### src/rtl/rr_dec_arbiter_pkg.sv
// -----------------------------------------------------------------------------
// rr_dec_arbiter_pkg
// Shared definitions for the round-robin arbiter slice: requester count,
// index/counter widths and the two-state FSM encoding.
// -----------------------------------------------------------------------------
package rr_dec_arbiter_pkg;

  localparam int NREQ  = 8;
  localparam int IDX_W = 3;
  localparam int CNT_W = 8;

  typedef enum logic [0:0] {
    ST_IDLE  = 1'b0,
    ST_GRANT = 1'b1
  } arb_state_e;

endpackage

### src/rtl/rr_dec_arbiter_if.sv
// -----------------------------------------------------------------------------
// rr_dec_arbiter_if
// Request/grant bundle between the requesters and the arbiter.
//   req     : per-requester request vector
//   done    : release strobe from the current holder
//   gnt     : one-hot grant (zero when no grant active)
//   gnt_idx : binary index of current/last holder
//   gnt_vld : grant active
//   timeout : one-cycle pulse when the hold limit revoked a grant
// master = requester side, slave = arbiter side.
// -----------------------------------------------------------------------------
interface rr_dec_arbiter_if;
  import rr_dec_arbiter_pkg::*;

  logic [NREQ-1:0]  req;
  logic             done;
  logic [NREQ-1:0]  gnt;
  logic [IDX_W-1:0] gnt_idx;
  logic             gnt_vld;
  logic             timeout;

  modport master (
    output req, done,
    input  gnt, gnt_idx, gnt_vld, timeout
  );

  modport slave (
    input  req, done,
    output gnt, gnt_idx, gnt_vld, timeout
  );

endinterface

### src/rtl/rr_dec_arbiter_grant_dec3to8.sv
// -----------------------------------------------------------------------------
// grant_dec3to8
// Purely combinational 3-to-8 decoder with enable.
//   idx    : binary index
//   en     : decoder enable; output is all zero when low
//   onehot : one-hot decode of idx
// -----------------------------------------------------------------------------
module grant_dec3to8
  import rr_dec_arbiter_pkg::*;
(
  input  logic [IDX_W-1:0] idx,
  input  logic             en,
  output logic [NREQ-1:0]  onehot
);

  // one-hot decode of idx, gated by en
  always_comb begin
    onehot = 8'h00;
    if (en) begin
      case (idx)
        3'd0:    onehot = 8'h01;
        3'd1:    onehot = 8'h02;
        3'd2:    onehot = 8'h04;
        3'd3:    onehot = 8'h08;
        3'd4:    onehot = 8'h10;
        3'd5:    onehot = 8'h20;
        3'd6:    onehot = 8'h40;
        3'd7:    onehot = 8'h80;
        default: onehot = 8'h00;
      endcase
    end else begin
      onehot = 8'h00;
    end
  end

endmodule

### src/rtl/rr_dec_arbiter.sv
// -----------------------------------------------------------------------------
// rr_dec_arbiter
// Eight-way round-robin arbiter with a per-grant hold limit.
//   clk      : system clock, all state on rising edge
//   rst      : synchronous active-high reset
//   bus      : slave side of rr_dec_arbiter_if (req/done in, gnt/gnt_idx/
//              gnt_vld/timeout out)
// Parameter MAX_HOLD (1..255): maximum consecutive grant cycles per holder.
// Every grant is followed by at least one IDLE cycle; only gnt is
// combinational (decoded from the registered index and valid).
// -----------------------------------------------------------------------------
module rr_dec_arbiter
  import rr_dec_arbiter_pkg::*;
#(
  parameter int MAX_HOLD = 15
) (
  input  logic         clk,
  input  logic         rst,
  rr_dec_arbiter_if.slave bus
);

  localparam logic [CNT_W-1:0] HOLD_LAST = CNT_W'(MAX_HOLD - 1);

  arb_state_e       state_r;
  logic [IDX_W-1:0] ptr_r;
  logic [IDX_W-1:0] idx_r;
  logic             vld_r;
  logic             timeout_r;
  logic [CNT_W-1:0] cnt_r;

  logic [IDX_W-1:0] winner_s;
  logic             holder_req_s;
  logic             hold_hit_s;
  logic             release_s;
  logic [NREQ-1:0]  gnt_s;

  // First requester found scanning p, p+1, ... p+7 (mod 8). The scan runs
  // backwards so the last assignment made is the nearest one to p.
  function automatic logic [IDX_W-1:0] rr_pick(input logic [NREQ-1:0]  r,
                                               input logic [IDX_W-1:0] p);
    logic [IDX_W-1:0] cand;
    rr_pick = p;
    for (int k = NREQ - 1; k >= 0; k--) begin
      cand = p + IDX_W'(k);
      if (r[cand]) begin
        rr_pick = cand;
      end else begin
        rr_pick = rr_pick;
      end
    end
  endfunction

  // winner selection and release decode
  always_comb begin
    winner_s     = rr_pick(bus.req, ptr_r);
    holder_req_s = bus.req[idx_r];
    hold_hit_s   = (cnt_r == HOLD_LAST);
    release_s    = bus.done | ~holder_req_s | hold_hit_s;
  end

  // arbitration FSM with registered outputs
  always_ff @(posedge clk) begin
    if (rst) begin
      state_r   <= ST_IDLE;
      ptr_r     <= 3'd0;
      idx_r     <= 3'd0;
      vld_r     <= 1'b0;
      timeout_r <= 1'b0;
      cnt_r     <= 8'd0;
    end else begin
      timeout_r <= 1'b0;
      case (state_r)
        ST_IDLE: begin
          if (bus.req != 8'h00) begin
            idx_r   <= winner_s;
            vld_r   <= 1'b1;
            cnt_r   <= 8'd0;
            state_r <= ST_GRANT;
          end
        end
        ST_GRANT: begin
          if (release_s) begin
            state_r   <= ST_IDLE;
            vld_r     <= 1'b0;
            ptr_r     <= idx_r + 3'd1;
            // pulse only when the hold limit alone ended the grant
            timeout_r <= hold_hit_s & ~bus.done & holder_req_s;
          end else begin
            cnt_r <= cnt_r + 8'd1;
          end
        end
        default: begin
          state_r <= ST_IDLE;
          vld_r   <= 1'b0;
        end
      endcase
    end
  end

  grant_dec3to8 u_dec (
    .idx    (idx_r),
    .en     (vld_r),
    .onehot (gnt_s)
  );

  assign bus.gnt     = gnt_s;
  assign bus.gnt_idx = idx_r;
  assign bus.gnt_vld = vld_r;
  assign bus.timeout = timeout_r;

endmodule
### src/flat_wrapper.sv
// flat-port wrapper written by rule: the top's interface ports become plain ports
module rr_dec_arbiter_flat import rr_dec_arbiter_pkg::*;
#(
  parameter int MAX_HOLD = 15
)
  (clk, rst, bus_req, bus_done, bus_gnt, bus_gnt_idx, bus_gnt_vld, bus_timeout);
  rr_dec_arbiter_if bus_i ();
  input  logic clk;
  input  logic rst;
  input wire logic [$bits(bus_i.req)-1:0] bus_req;
  input wire logic [$bits(bus_i.done)-1:0] bus_done;
  output wire logic [$bits(bus_i.gnt)-1:0] bus_gnt;
  output wire logic [$bits(bus_i.gnt_idx)-1:0] bus_gnt_idx;
  output wire logic [$bits(bus_i.gnt_vld)-1:0] bus_gnt_vld;
  output wire logic [$bits(bus_i.timeout)-1:0] bus_timeout;
  assign bus_i.req = bus_req;
  assign bus_i.done = bus_done;
  assign bus_gnt = bus_i.gnt;
  assign bus_gnt_idx = bus_i.gnt_idx;
  assign bus_gnt_vld = bus_i.gnt_vld;
  assign bus_timeout = bus_i.timeout;
  rr_dec_arbiter #(.MAX_HOLD(MAX_HOLD)) u_core (.clk(clk), .rst(rst), .bus(bus_i));
endmodule
### config.mk
export PLATFORM = asap7
export DESIGN_NAME = rr_dec_arbiter_flat
export DESIGN_NICKNAME = d
export VERILOG_FILES = /design/src/rtl/rr_dec_arbiter_pkg.sv /design/src/rtl/rr_dec_arbiter_if.sv /design/src/rtl/rr_dec_arbiter_grant_dec3to8.sv /design/src/rtl/rr_dec_arbiter.sv /design/src/flat_wrapper.sv
export SDC_FILE = /design/constraint.sdc
export NUM_CORES = 1
export LEC_CHECK = 0
export BUFFER_PORTS_ARGS = -buffer_cell BUFx2_ASAP7_75t_R
export CAP_MARGIN = 20
export CELL_PAD_IN_SITES_DETAIL_PLACEMENT = 1
export CELL_PAD_IN_SITES_GLOBAL_PLACEMENT = 2
export CORE_MARGIN = 1
export CORE_UTILIZATION = 39
export CORNER = WC
export CTS_BUF_LIST = BUFx4_ASAP7_75t_R BUFx8_ASAP7_75t_R
export CTS_CLUSTER_DIAMETER = 25
export DETAILED_ROUTE_END_ITERATION = 8
export GPL_TIMING_DRIVEN = 0
export PLACE_DENSITY = 0.85
export SLEW_MARGIN = 20
export SYNTH_ARGS = -nofsm -noshare
export SYNTH_HDL_FRONTEND = slang
export SYNTH_SLANG_ARGS = --single-unit
### constraint.sdc
# times in ps, capacitances in fF
create_clock -name clk -period 790 [get_ports clk]
set_input_delay 118.5 -clock clk [delete_from_list [all_inputs] [get_ports clk]]
set_output_delay 118.5 -clock clk [all_outputs]
set_load 2 [all_outputs]
==> results.txt, run 1 <==
Cts-stage hold buffer count: 0
Tot Pwr: 160.1 uW
Antenna cells: 0
Number of buffers inserted to repair setup after CTS: 0
Cell Rows: 32
Remaining number of nets flagged by the antenna check after routing: 0
Number of cells produced by synthesis: 268
Fraction of layout cells with a size suffix above 1: 0.3729
Via count of the first global-routing pass: 2298
Number of sinks driven by the clock tree: 25
Final Max Slew Viols: 0
Clock insertion delay at the later pin of the skew report: 78 ps
Post-route setup TNS: 0 ps
Arrival time of the worst setup path: 680 ps
Routed wirelength normalized by instance count: 1.836 um
Layout overhead on the synthesized area: 12.80%
Number of filler cells placed in the layout: 544
Pin count of the biggest net entering global routing: 15
Final layout net count: 307
# Max-Cap Violations: 0
Count of cells along the worst hold path: 3
IO Port Bufs: 23
Per-cell via count in the routed design: 6.710
Sequential cell area fraction in the yosys report: 0.2389
Area of all sequential standard cells: 7.290 um^2
GRT Residual Overflow: 0
Clock input transition at the sequential cells of the worst setup and hold paths: 38 ps
First-pass DRT Iterations: 4
Overall Global Routing Usage: 0.06921
Setup violators final: 0
Ports placed on the boundary: 24
Number of CTS-inserted buffers: 3
Vertical die dimension: 10.85 um
VDD IR-drop max: 0.9030 mV
Arithmetic-cell share of the synthesized area counting full adders, half adders and majority gates: 0
Overall die area: 117.6 um^2
Unrepaired setup endpoints after global routing: no
PwrDens: 4651 nW/um^2
Final weighted congestion of routability-driven global placement: 0.5540
Worst clock skew: 5.036 ps
Fraction of synthesized cell area in xor and xnor cells: 0.04204
Timing-limited maximum frequency: 1605 MHz
Routed wire length on M4: 41 um
CP startpoint kind: register
Required time of the worst setup path: 847 ps
Total Wirelength: 659 um
Path depth of the worst reg2reg path: 12
Setup crit end kind: register
Yosys warns: 1
Worst hold path type: in2reg
Final period demand of the worst path: 623.0 ps
Starting density of the core: 0.4013
DIE WIDTH: 10.85 um
Worst Tran Pin Value: 112.0 ps
Critical Path Fanout Max: 10
Number of levels in the clock H-tree: 1
Worst setup path class: reg2reg
Number of hold violations in the final report: 0
Post-synthesis cell type count: 32
CTS tree: built
Max-Slew Margin vs Limit: 0.6501
Placeable Area: 76.05 um^2
Area of the multi-input gates: 19.81 um^2
Synthesized netlist net count: 279
Per-instance average area after synthesis: 0.1139 um^2
DR WL M3: 304 um
# resized after CTS: 0
Area of the mapped netlist: 30.52 um^2
Number of vias in the routed layout: 2409
Share of the synthesized area in compound gates (AO/OA/AOI/OAI): 0.2742
Combinational family with the most area after synthesis: simple AND/OR/NAND/NOR gates
Simple-gate share of the synthesized area: 0.3330
#FFs+latches synth: 25
Final cycle utilization of the critical path: 0.7887
Static leakage: 0.4024 uW
Most frequent cells in the layout: 36 x INVx1, 35 x BUFx2, 28 x OA211x2
Count of unresolved DRC violations after routing: 0
Leading cell type in the layout, fill and taps excluded: INVx1
Wire length of the first global-routing pass: 1096 um
Clock Root Buffer: BUFx4
1st-iter DRT viols: 90
Sum of routed wire segments on M2: 301 um
Worst-case hold slack: 72.62 ps
Status: finished clean
Placed wire-length estimate: 531 um
Worst-case clock buffer depth: 2
-- worst paths after layout --
path | from | endpoint | slack, ps
max | u_core.ptr_r[1] | register | 167
min | bus_done | u_core.bus.timeout | 73
max reg2reg | u_core.ptr_r[1] | register | 167
min reg2reg | u_core.cnt_r[7] | u_core.cnt_r[7] | 87
-- cell usage after synthesis, drive strengths merged --
master	n	area, um^2
AOI211	2	0.3499
AOI22	2	0.2916
AO32	1	0.1166
OA21	8	0.8165
AND4	5	0.5103
AND2	9	0.8456
OR2	8	0.6998
NOR2	21	1.837
DFFHQN	25	7.290
BUF	17	1.779
XNOR2	6	0.9623
AO221	1	0.1458
OR3	22	1.925
OA22	4	0.5832
AOI21	4	0.4666
OR5	2	0.2333
NAND2	22	1.925
OR4	9	0.9185
AND3	4	0.3499
AO21	13	1.137
INV	37	1.633
AND5	1	0.1166
OA211	28	3.266
NOR3	5	0.8019
OAI21	8	0.9331
XOR2	2	0.3208
AO22	2	0.2624
-- critical path: stages (launching register included) --
cell and delay [ps]:
DFFHQNx1 96, BUFx12f 40, BUFx12f 30, NAND2x1 29, OA211x2 58, NOR3x1 33, OR2x2 45, AO21x1 34
OA211x2 52, OR5x1 71, OA211x2 57, BUFx6f 35, NOR3x1 17
-- logic make-up after synthesis --
kind of cell | Yosys count
simple gates | 108
flops | 25
buf+inv | 54
xor+xnor | 8
compound gates | 73
-- where the power goes --
group          switching, uW  internal (uW)  total (uW)
clock                   8.77           5.66        14.4
combinational           50.3           52.5         103
sequential              3.97           38.4        42.5
-- metrics by stage --
step | cells | util | area [um^2] | worst slack (ps)
6_report | 359 | 0.4526 | 34.42 | 167.0
5_1_grt | 359 | 0.4526 | 34.42 | 150.3
4_1_cts | 359 | 0.4526 | 34.42 | 166.4
3_5_place_dp | 355 | 0.4479 | 34.06 | 155.9
3_3_place_gp | 355 | 0.4479 | 34.06 | 155.2
2_1_floorplan | 268 | - | 30.52 | 196.1
-- routing by layer --
layer,vias to the layer above,track usage,part of all wire
M1,986,-,-
M2,1328,0.1763,0.46
M3,81,0.1304,0.46
M4,14,0.01805,0.062
M5,0,0.01076,0.018
M6,0,0,0
M7,-,0,0
-- cell type report --
cell class              instances  area share
clock buffers                   3    0.008895
well taps                      64     0.05421
plain buffers                  17     0.05167
inverters                      37     0.04744
multi-input cells             189      0.5756
clock inverters                 1    0.001694
repair buffers                 23     0.04871
flip-flops and latches         25      0.2118
(Power assumes the default switching activity.)
==> inputs of run 2 (changes only) <==
--- a/config.mk
+++ b/config.mk
@@ -5,18 +5,19 @@
 export SDC_FILE = /design/constraint.sdc
 export NUM_CORES = 1
 export LEC_CHECK = 0
+export ABC_AREA = 1
 export BUFFER_PORTS_ARGS = -buffer_cell BUFx2_ASAP7_75t_R
 export CAP_MARGIN = 20
 export CELL_PAD_IN_SITES_DETAIL_PLACEMENT = 1
 export CELL_PAD_IN_SITES_GLOBAL_PLACEMENT = 2
 export CORE_MARGIN = 1
-export CORE_UTILIZATION = 39
+export CORE_UTILIZATION = 35
 export CORNER = WC
 export CTS_BUF_LIST = BUFx4_ASAP7_75t_R BUFx8_ASAP7_75t_R
 export CTS_CLUSTER_DIAMETER = 25
 export DETAILED_ROUTE_END_ITERATION = 8
 export GPL_TIMING_DRIVEN = 0
-export PLACE_DENSITY = 0.85
+export PLACE_DENSITY = 0.81
 export SLEW_MARGIN = 20
 export SYNTH_ARGS = -nofsm -noshare
 export SYNTH_HDL_FRONTEND = slang
==> constraint.sdc (replaced) <==
# times in ps, capacitances in fF
create_clock -name clk -period 570 [get_ports clk]
set_input_delay 85.5 -clock clk [delete_from_list [all_inputs] [get_ports clk]]
set_output_delay 85.5 -clock clk [all_outputs]
set_load 2 [all_outputs]
==> run 2 against run 1 <==
Net effect: worst hold slack worse by 35 ps; sequential share of layout area is 2.1 points lower; maximum frequency increased by 13%; die area rose by 16%; sequential power rose by 26%; total power increased by 41%; critical path depth increased by 2; design area up 11%; wire length decreased by 5.3%; clock skew shrank 1.0 ps; synthesized cell count up 10%; critical path type unchanged; largest cell class unchanged; highest routed layer unchanged.
==> results.txt, run 2 <==
Status: finished clean
Most frequent cells in the layout: 46 x INVx1, 43 x BUFx2, 37 x NOR2x1
Sequential cell area fraction in the yosys report: 0.2229 (-0.01598)
Synthesized netlist net count: 307 (+10%)
Top cells by area, synth: DFFHQNx1 22%, NOR2x1 10%, OAI21x1 9.6%, AOI21x1 6.8%, INVx1 6.2%
Worst-case hold slack: 37.27 ps (-35.35 ps)
Overall die area: 136.1 um^2 (+16%)
Per-cell via count in the routed design: 5.755 (-14%)
IO Port Bufs: 22 (-4.3%)
Total Wirelength: 624 um (-5.3%)
Clock input transition at the sequential cells of the worst setup and hold paths: 40 ps (+2 ps)
Count of unresolved DRC violations after routing: 0 (unchanged)
Worst Tran Pin Value: 100.8 ps (-11.11 ps)
Final Max Slew Viols: 0 (unchanged)
Required time of the worst setup path: 627 ps (-221 ps)
Post-route setup TNS: 0 ps (unchanged)
Critical Path Fanout Max: 8 (-2)
Placed insts: 388 (+9.3%)
PwrDens: 5917 nW/um^2 (+27%)
Clock insertion delay at the later pin of the skew report: 78 ps (about the same)
Final weighted congestion of routability-driven global placement: 0.5304 (-4.3%)
Share of the core filled with cells in the final layout: 0.4199 (-0.03274)
Starting density of the core: 0.3600 (-0.04123)
Unrepaired setup endpoints after global routing: yes
VDD IR-drop max: 1.680 mV (+86%)
1st-iter DRT viols: 29 (-68%)
Setup violators final: 0 (unchanged)
Placed wire-length estimate: 538.5 um (+1.4%)
CTS tree: built
Share of the synthesized area in the top cell type: 0.2229 (-0.01598)
DR WL M3: 310 um (+2.0%)
Worst hold path type: in2reg
CP startpoint kind: register
Worst-case clock buffer depth: 2 (unchanged)
Placeable Area: 90.83 um^2 (+19%)
Remaining number of nets flagged by the antenna check after routing: 0 (unchanged)
Final cycle utilization of the critical path: 0.9638 (+0.1751)
Setup crit end kind: register
GRT Residual Overflow: 0 (unchanged)
Share of synthesized registers carrying an async set or reset: 0 (unchanged)
First-pass DRT Iterations: 2 (-2)
Tot Pwr: 225.7 uW (+41%)
Number of vias in the routed layout: 2348 (-2.5%)
Area of the multi-input gates: 21.56 um^2 (+8.8%)
Routed wirelength normalized by instance count: 1.529 um (-17%)
Internal power: 121.2 uW (+25%)
Net switching power: 104.1 uW (+65%)
Layout overhead on the synthesized area: 16.63%
Portion of total power attributed to the clock network: 0.092 (+0.002)
Number of hold violations in the final report: 0 (unchanged)
Sum of routed wire segments on M2: 274 um (-9.0%)
Number of levels in the clock H-tree: 1 (unchanged)
Cell taking the most area after synthesis: DFFHQNx1
Final period demand of the worst path: 549.3 ps (-73.70 ps)
Per-instance average area after synthesis: 0.1105 um^2 (-3.0%)
Final layout net count: 350 (+14%)
Static leakage: 0.4268 uW (+6.1%)
Fraction of layout cells with a size suffix above 1: 0.3314 (-0.04152)
# Max-Cap Violations: 0 (unchanged)
Vertical die dimension: 11.67 um (+7.6%)
Top post-synthesis cells by count: 46 x INVx1, 39 x NOR2x1, 27 x OAI21x1, 25 x DFFHQNx1, 22 x NAND2x1
Post-synthesis cell type count: 32 (unchanged)
Leading cell type in the layout, fill and taps excluded: INVx1
Non-filler cells, final: 408 (+14%)
Pin count of the biggest net entering global routing: 16 (+1)
Area of all sequential standard cells: 7.290 um^2 (unchanged)
Timing-limited maximum frequency: 1820 MHz (+13%)
Overall Global Routing Usage: 0.05851 (-0.01069)
Combinational cell fraction of total power: 0.670 (+0.026)
Clock Root Buffer: BUFx4
Worst setup path class: reg2reg
Yosys warns: 1 (unchanged)
Routed wire length on M4: 33 um (-20%)
Net switching fraction of the power: 0.4612 (+0.06726)
Antenna cells: 0 (unchanged)
Cell Rows: 35 (+9.4%)
Arrival time of the worst setup path: 606 ps (-74 ps)
Via count of the first global-routing pass: 2317 (+0.83%)
Max-Slew Margin vs Limit: 0.6849 (+0.03473)
Number of CTS-inserted buffers: 3 (unchanged)
Ports placed on the boundary: 24 (unchanged)
Fraction of power consumed by sequential logic: 0.238 (-0.027)
Number of cells produced by synthesis: 296 (+10%)
Synth Flop Type: DFFHQNx1
Number of filler cells placed in the layout: 641 (+18%)
Number of sinks driven by the clock tree: 25 (unchanged)
Area of the mapped netlist: 32.70 um^2 (+7.2%)
Top-count cell post-synth: INVx1
DIE WIDTH: 11.67 um (+7.6%)
#FFs+latches synth: 25 (unchanged)
Wire length of the first global-routing pass: 1051 um (-4.1%)
Worst clock skew: 4.023 ps (-1.014 ps)
run 2: worst max-delay path, stage by stage (launching register included):
cell and delay [ps]:
DFFHQNx1 110, BUFx6f 48, XOR2x2 58, INVx1 20
AOI21x1 33, NOR2x2 32, INVx3 20, OAI21x1 19
AOI21x1 22, OAI21x1 20, AND2x2 35, OAI21x1 19
OAI21x1 27, BUFx3 43, NOR3x1 21
run 2: cell type report:
class	count	share of cell area
Multi-Input combinational cell	202	0.5654
Sequential cell	25	0.1911
Timing Repair Buffer	38	0.07339
Inverter	57	0.07148
Tap cell	70	0.05352
Buffer	12	0.03479
Clock buffer	3	0.008028
Clock inverter	1	0.002294
run 2: cells by family after synthesis:
group                  share of synthesized area
AO/OA/AOI/OAI                             0.2809
XOR/XNOR                                 0.03477
buffers and inverters                     0.1213
flip-flops                                0.2229
AND/OR/NAND/NOR                           0.3402
run 2: routing by layer:
layer | track usage | up-vias | part of all wire
M6 | 0 | 0 | 0
M4 | 0.01360 | 5 | 0.053
M1 | - | 1025 | -
M5 | 0.008264 | 0 | 0.0080
M2 | 0.1350 | 1256 | 0.44
M3 | 0.1243 | 62 | 0.50
M7 | 0 | - | 0
run 2: worst paths after layout:
check / from / end / slack (ps) / depth (start not counted)
worst min register to register: u_core.cnt_r[1] / u_core.cnt_r[1] / 111 / 2
worst max register to register: u_core.ptr_r[1] / register / 21 / 14
worst min-delay path: rst / u_core.cnt_r[6] / 37 / 2
worst max-delay path: u_core.ptr_r[1] / register / 21 / 14
run 2: repair_timing:
item                                    CTS  global route
hold buffers                              0             0
cloned                                    0             0
pin swaps                                 1             9
resized for setup                         0             5
setup buffers                             2            14
endpoints found under the setup margin    8             9
run 2: power groups by stage:
stage          clock network (uW)  registers (uW)  logic (uW)
5_1_grt                      22.5            53.9         161
6_report                     20.8            53.6         151
3_3_place_gp                    0            55.9         141
3_5_place_dp                    0            55.9         142
4_1_cts                      21.3            53.8         143
2_1_floorplan                   0            55.3         125
run 2: stage by stage:
stage	area (um^2)	setup slack, ps
floorplan	32.70	24.28
global placement	36.35	-24.73
detailed placement	36.35	-29.32
CTS	36.90	2.044
global route	38.14	-1.943
finish	38.14	20.66
==> inputs of run 3 (changes only) <==
--- a/config.mk
+++ b/config.mk
@@ -10,6 +10,7 @@
 export CAP_MARGIN = 20
 export CELL_PAD_IN_SITES_DETAIL_PLACEMENT = 1
 export CELL_PAD_IN_SITES_GLOBAL_PLACEMENT = 2
+export CORE_ASPECT_RATIO = 0.75
 export CORE_MARGIN = 1
 export CORE_UTILIZATION = 35
 export CORNER = WC
==> run 3 against run 2 <==
Net effect: maximum frequency shrank 0.58%; global-route usage increased by 0.083 points; sequential power barely moved; via count grew 5.6%; wire length increased by 12%; sequential cell count unchanged; final cell count rose by 0.98%; largest cell class unchanged.
==> results.txt, run 3 (synthesized netlist as in run 2, its figures left out) <==
Overall Global Routing Usage: 0.05935 (+0.0008346)
CTS tree: built
Number of sinks driven by the clock tree: 25 (unchanged)
Clock insertion delay at the later pin of the skew report: 77 ps (about the same)
First-pass DRT Iterations: 4 (+2)
Portion of total power attributed to the clock network: 0.091 (about the same)
Cts-stage hold buffer count: 0 (unchanged)
Required time of the worst setup path: 625 ps (about the same)
Critical Path Fanout Max: 5 (-3)
Routed wirelength normalized by instance count: 1.692 um (+11%)
Overall die area: 136.5 um^2 (+0.29%)
Combinational cell fraction of total power: 0.682 (+0.012)
Placed wire-length estimate: 540.2 um (+0.32%)
Worst Tran Pin Value: 102.8 ps (+1.988 ps)
Clock input transition at the sequential cells of the worst setup and hold paths: 39 ps (about the same)
GRT Residual Overflow: 0 (unchanged)
Final period demand of the worst path: 552.6 ps (+3.231 ps)
Status: finished clean
VDD IR-drop max: 1.773 mV (+5.5%)
Setup violators final: 0 (unchanged)
Setup crit end kind: register
Static leakage: 0.4518 uW (+5.8%)
Final layout net count: 364 (+4.0%)
Number of CTS-inserted buffers: 3 (unchanged)
Timing-limited maximum frequency: 1810 MHz (-0.58%)
Internal power: 128.9 uW (+6.3%)
Max-Slew Margin vs Limit: 0.6787 (-0.006213)
Cell area after placement: 36.06 um^2 (-0.80%)
Area of all placed cells without fillers: 39.12 um^2 (+2.6%)
Starting density of the core: 0.3629 (+0.002913)
Most frequent cells in the layout: 56 x BUFx2, 45 x INVx1, 35 x NOR2x1
Layout overhead on the synthesized area: 19.62%
Ports placed on the boundary: 24 (unchanged)
Fraction of layout cells with a size suffix above 1: 0.3665 (+0.03512)
Vertical die dimension: 10.37 um (-11%)
Per-cell via count in the routed design: 6.017 (+4.6%)
Number of vias in the routed layout: 2479 (+5.6%)
Net switching fraction of the power: 0.4556 (-0.005584)
1st-iter DRT viols: 26 (-10%)
Worst-case clock buffer depth: 2 (unchanged)
Worst-case hold slack: 37.69 ps (+0.4186 ps)
Cell Rows: 30 (-14%)
Final Max Slew Viols: 0 (unchanged)
Leading cell type in the layout, fill and taps excluded: BUFx2
# Max-Cap Violations: 0 (unchanged)
Routed wire length on M4: 38 um (+15%)
Worst setup path class: reg2reg
Antenna cells: 0 (unchanged)
Pin count of the biggest net entering global routing: 14 (-2)
Worst clock skew: 4.790 ps (+0.7676 ps)
DIE WIDTH: 13.16 um (+13%)
Via count of the first global-routing pass: 2314 (-0.13%)
Post-route setup TNS: 0 ps (unchanged)
Net switching power: 108.2 uW (+4.0%)
Arrival time of the worst setup path: 608 ps (+2 ps)
Total Wirelength: 697 um (+12%)
Share of the core filled with cells in the final layout: 0.4341 (+0.01424)
Top routing layer in use: M5
Worst hold path type: in2reg
Count of unresolved DRC violations after routing: 0 (unchanged)
IO Port Bufs: 22 (unchanged)
DR WL M3: 304 um (-1.9%)
CP startpoint kind: register
Setup slack at placement: -34.19 ps (-4.865 ps)
Fraction of power consumed by sequential logic: 0.226 (-0.012)
Final cycle utilization of the critical path: 0.9694 (+0.005668)
Remaining number of nets flagged by the antenna check after routing: 0 (unchanged)
Sum of routed wire segments on M2: 347 um (+27%)
Number of hold violations in the final report: 0 (unchanged)
Number of levels in the clock H-tree: 1 (unchanged)
Worst setup slack after layout: 17.43 ps (-3.231 ps)
Placeable Area: 90.10 um^2 (-0.80%)
Final weighted congestion of routability-driven global placement: 0.5317 (+0.25%)
PwrDens: 6072 nW/um^2 (+2.6%)
Wire length of the first global-routing pass: 1067 um (+1.5%)
Clock Root Buffer: BUFx4
==> run 3: changes by cell type in the layout (fill, tap and decap cells not counted), sizes merged <==
| cell | change |
|---|---|
| INV | -1 |
| BUF | +15 |
==> run 3: final timing paths <==
check	cells after the start	slack, ps	startpoint	endpoint
setup / recovery	14	17	u_core.ptr_r[1]	register
setup reg to reg	14	17	u_core.ptr_r[1]	register
hold reg to reg	2	109	u_core.cnt_r[2]	u_core.cnt_r[2]
hold / removal	2	38	rst	u_core.cnt_r[6]
==> run 3: cell type report <==
type                       count  area, um^2
sequential                    25       7.290
fill                         653       50.99
tap                           60       1.750
timing repair buffer          52       3.922
clock buffer                   4      0.4082
multi-input combinational    202       21.68
inverter                      57       2.741
buffer                        12       1.327
==> run 3: power groups by stage <==
stage	Sequential [uW]	Combinational, uW	Clock (uW)
after global placement	55.9	142	0
after CTS	53.8	146	22.1
after detailed placement	56.0	143	0
final	53.7	162	21.7
after global routing	54.0	170	23.1
after floorplan	55.3	125	0
==> run 3: through the flow <==
step,instances,total power (uW)
after detailed placement,378,198.7
after global routing,412,247.5
final,412,237.5
after global placement,378,197.7
after floorplan,296,180.7
after CTS,385,221.6
==> run 3: repair_timing <==
action,in CTS,in global routing
gates resized for setup,0,9
cloned,0,1
setup buffers,3,26
endpoints found under the setup margin,8,9
pin swaps,2,15
==> run 3: metal layers <==
layer  track usage  up-vias
M3          0.1063       62
M1               -     1053
M2          0.1583     1356
M6               0        0
M4         0.01639        8
M5        0.007613        0
M7               0        -
==> run 3: worst max-delay path, stage by stage (launching register included) <==
cell      delay, ps
DFFHQNx1        108
BUFx3            41
NAND2x1          13
XOR2x2           61
INVx2            23
AOI21x1          40
NOR2x1           33
OAI21x1          26
AOI21x1          19
OAI21x1          22
AND2x2           34
OAI21x1          15
OAI21x1          39
INVx4            28
NOR3x1           24
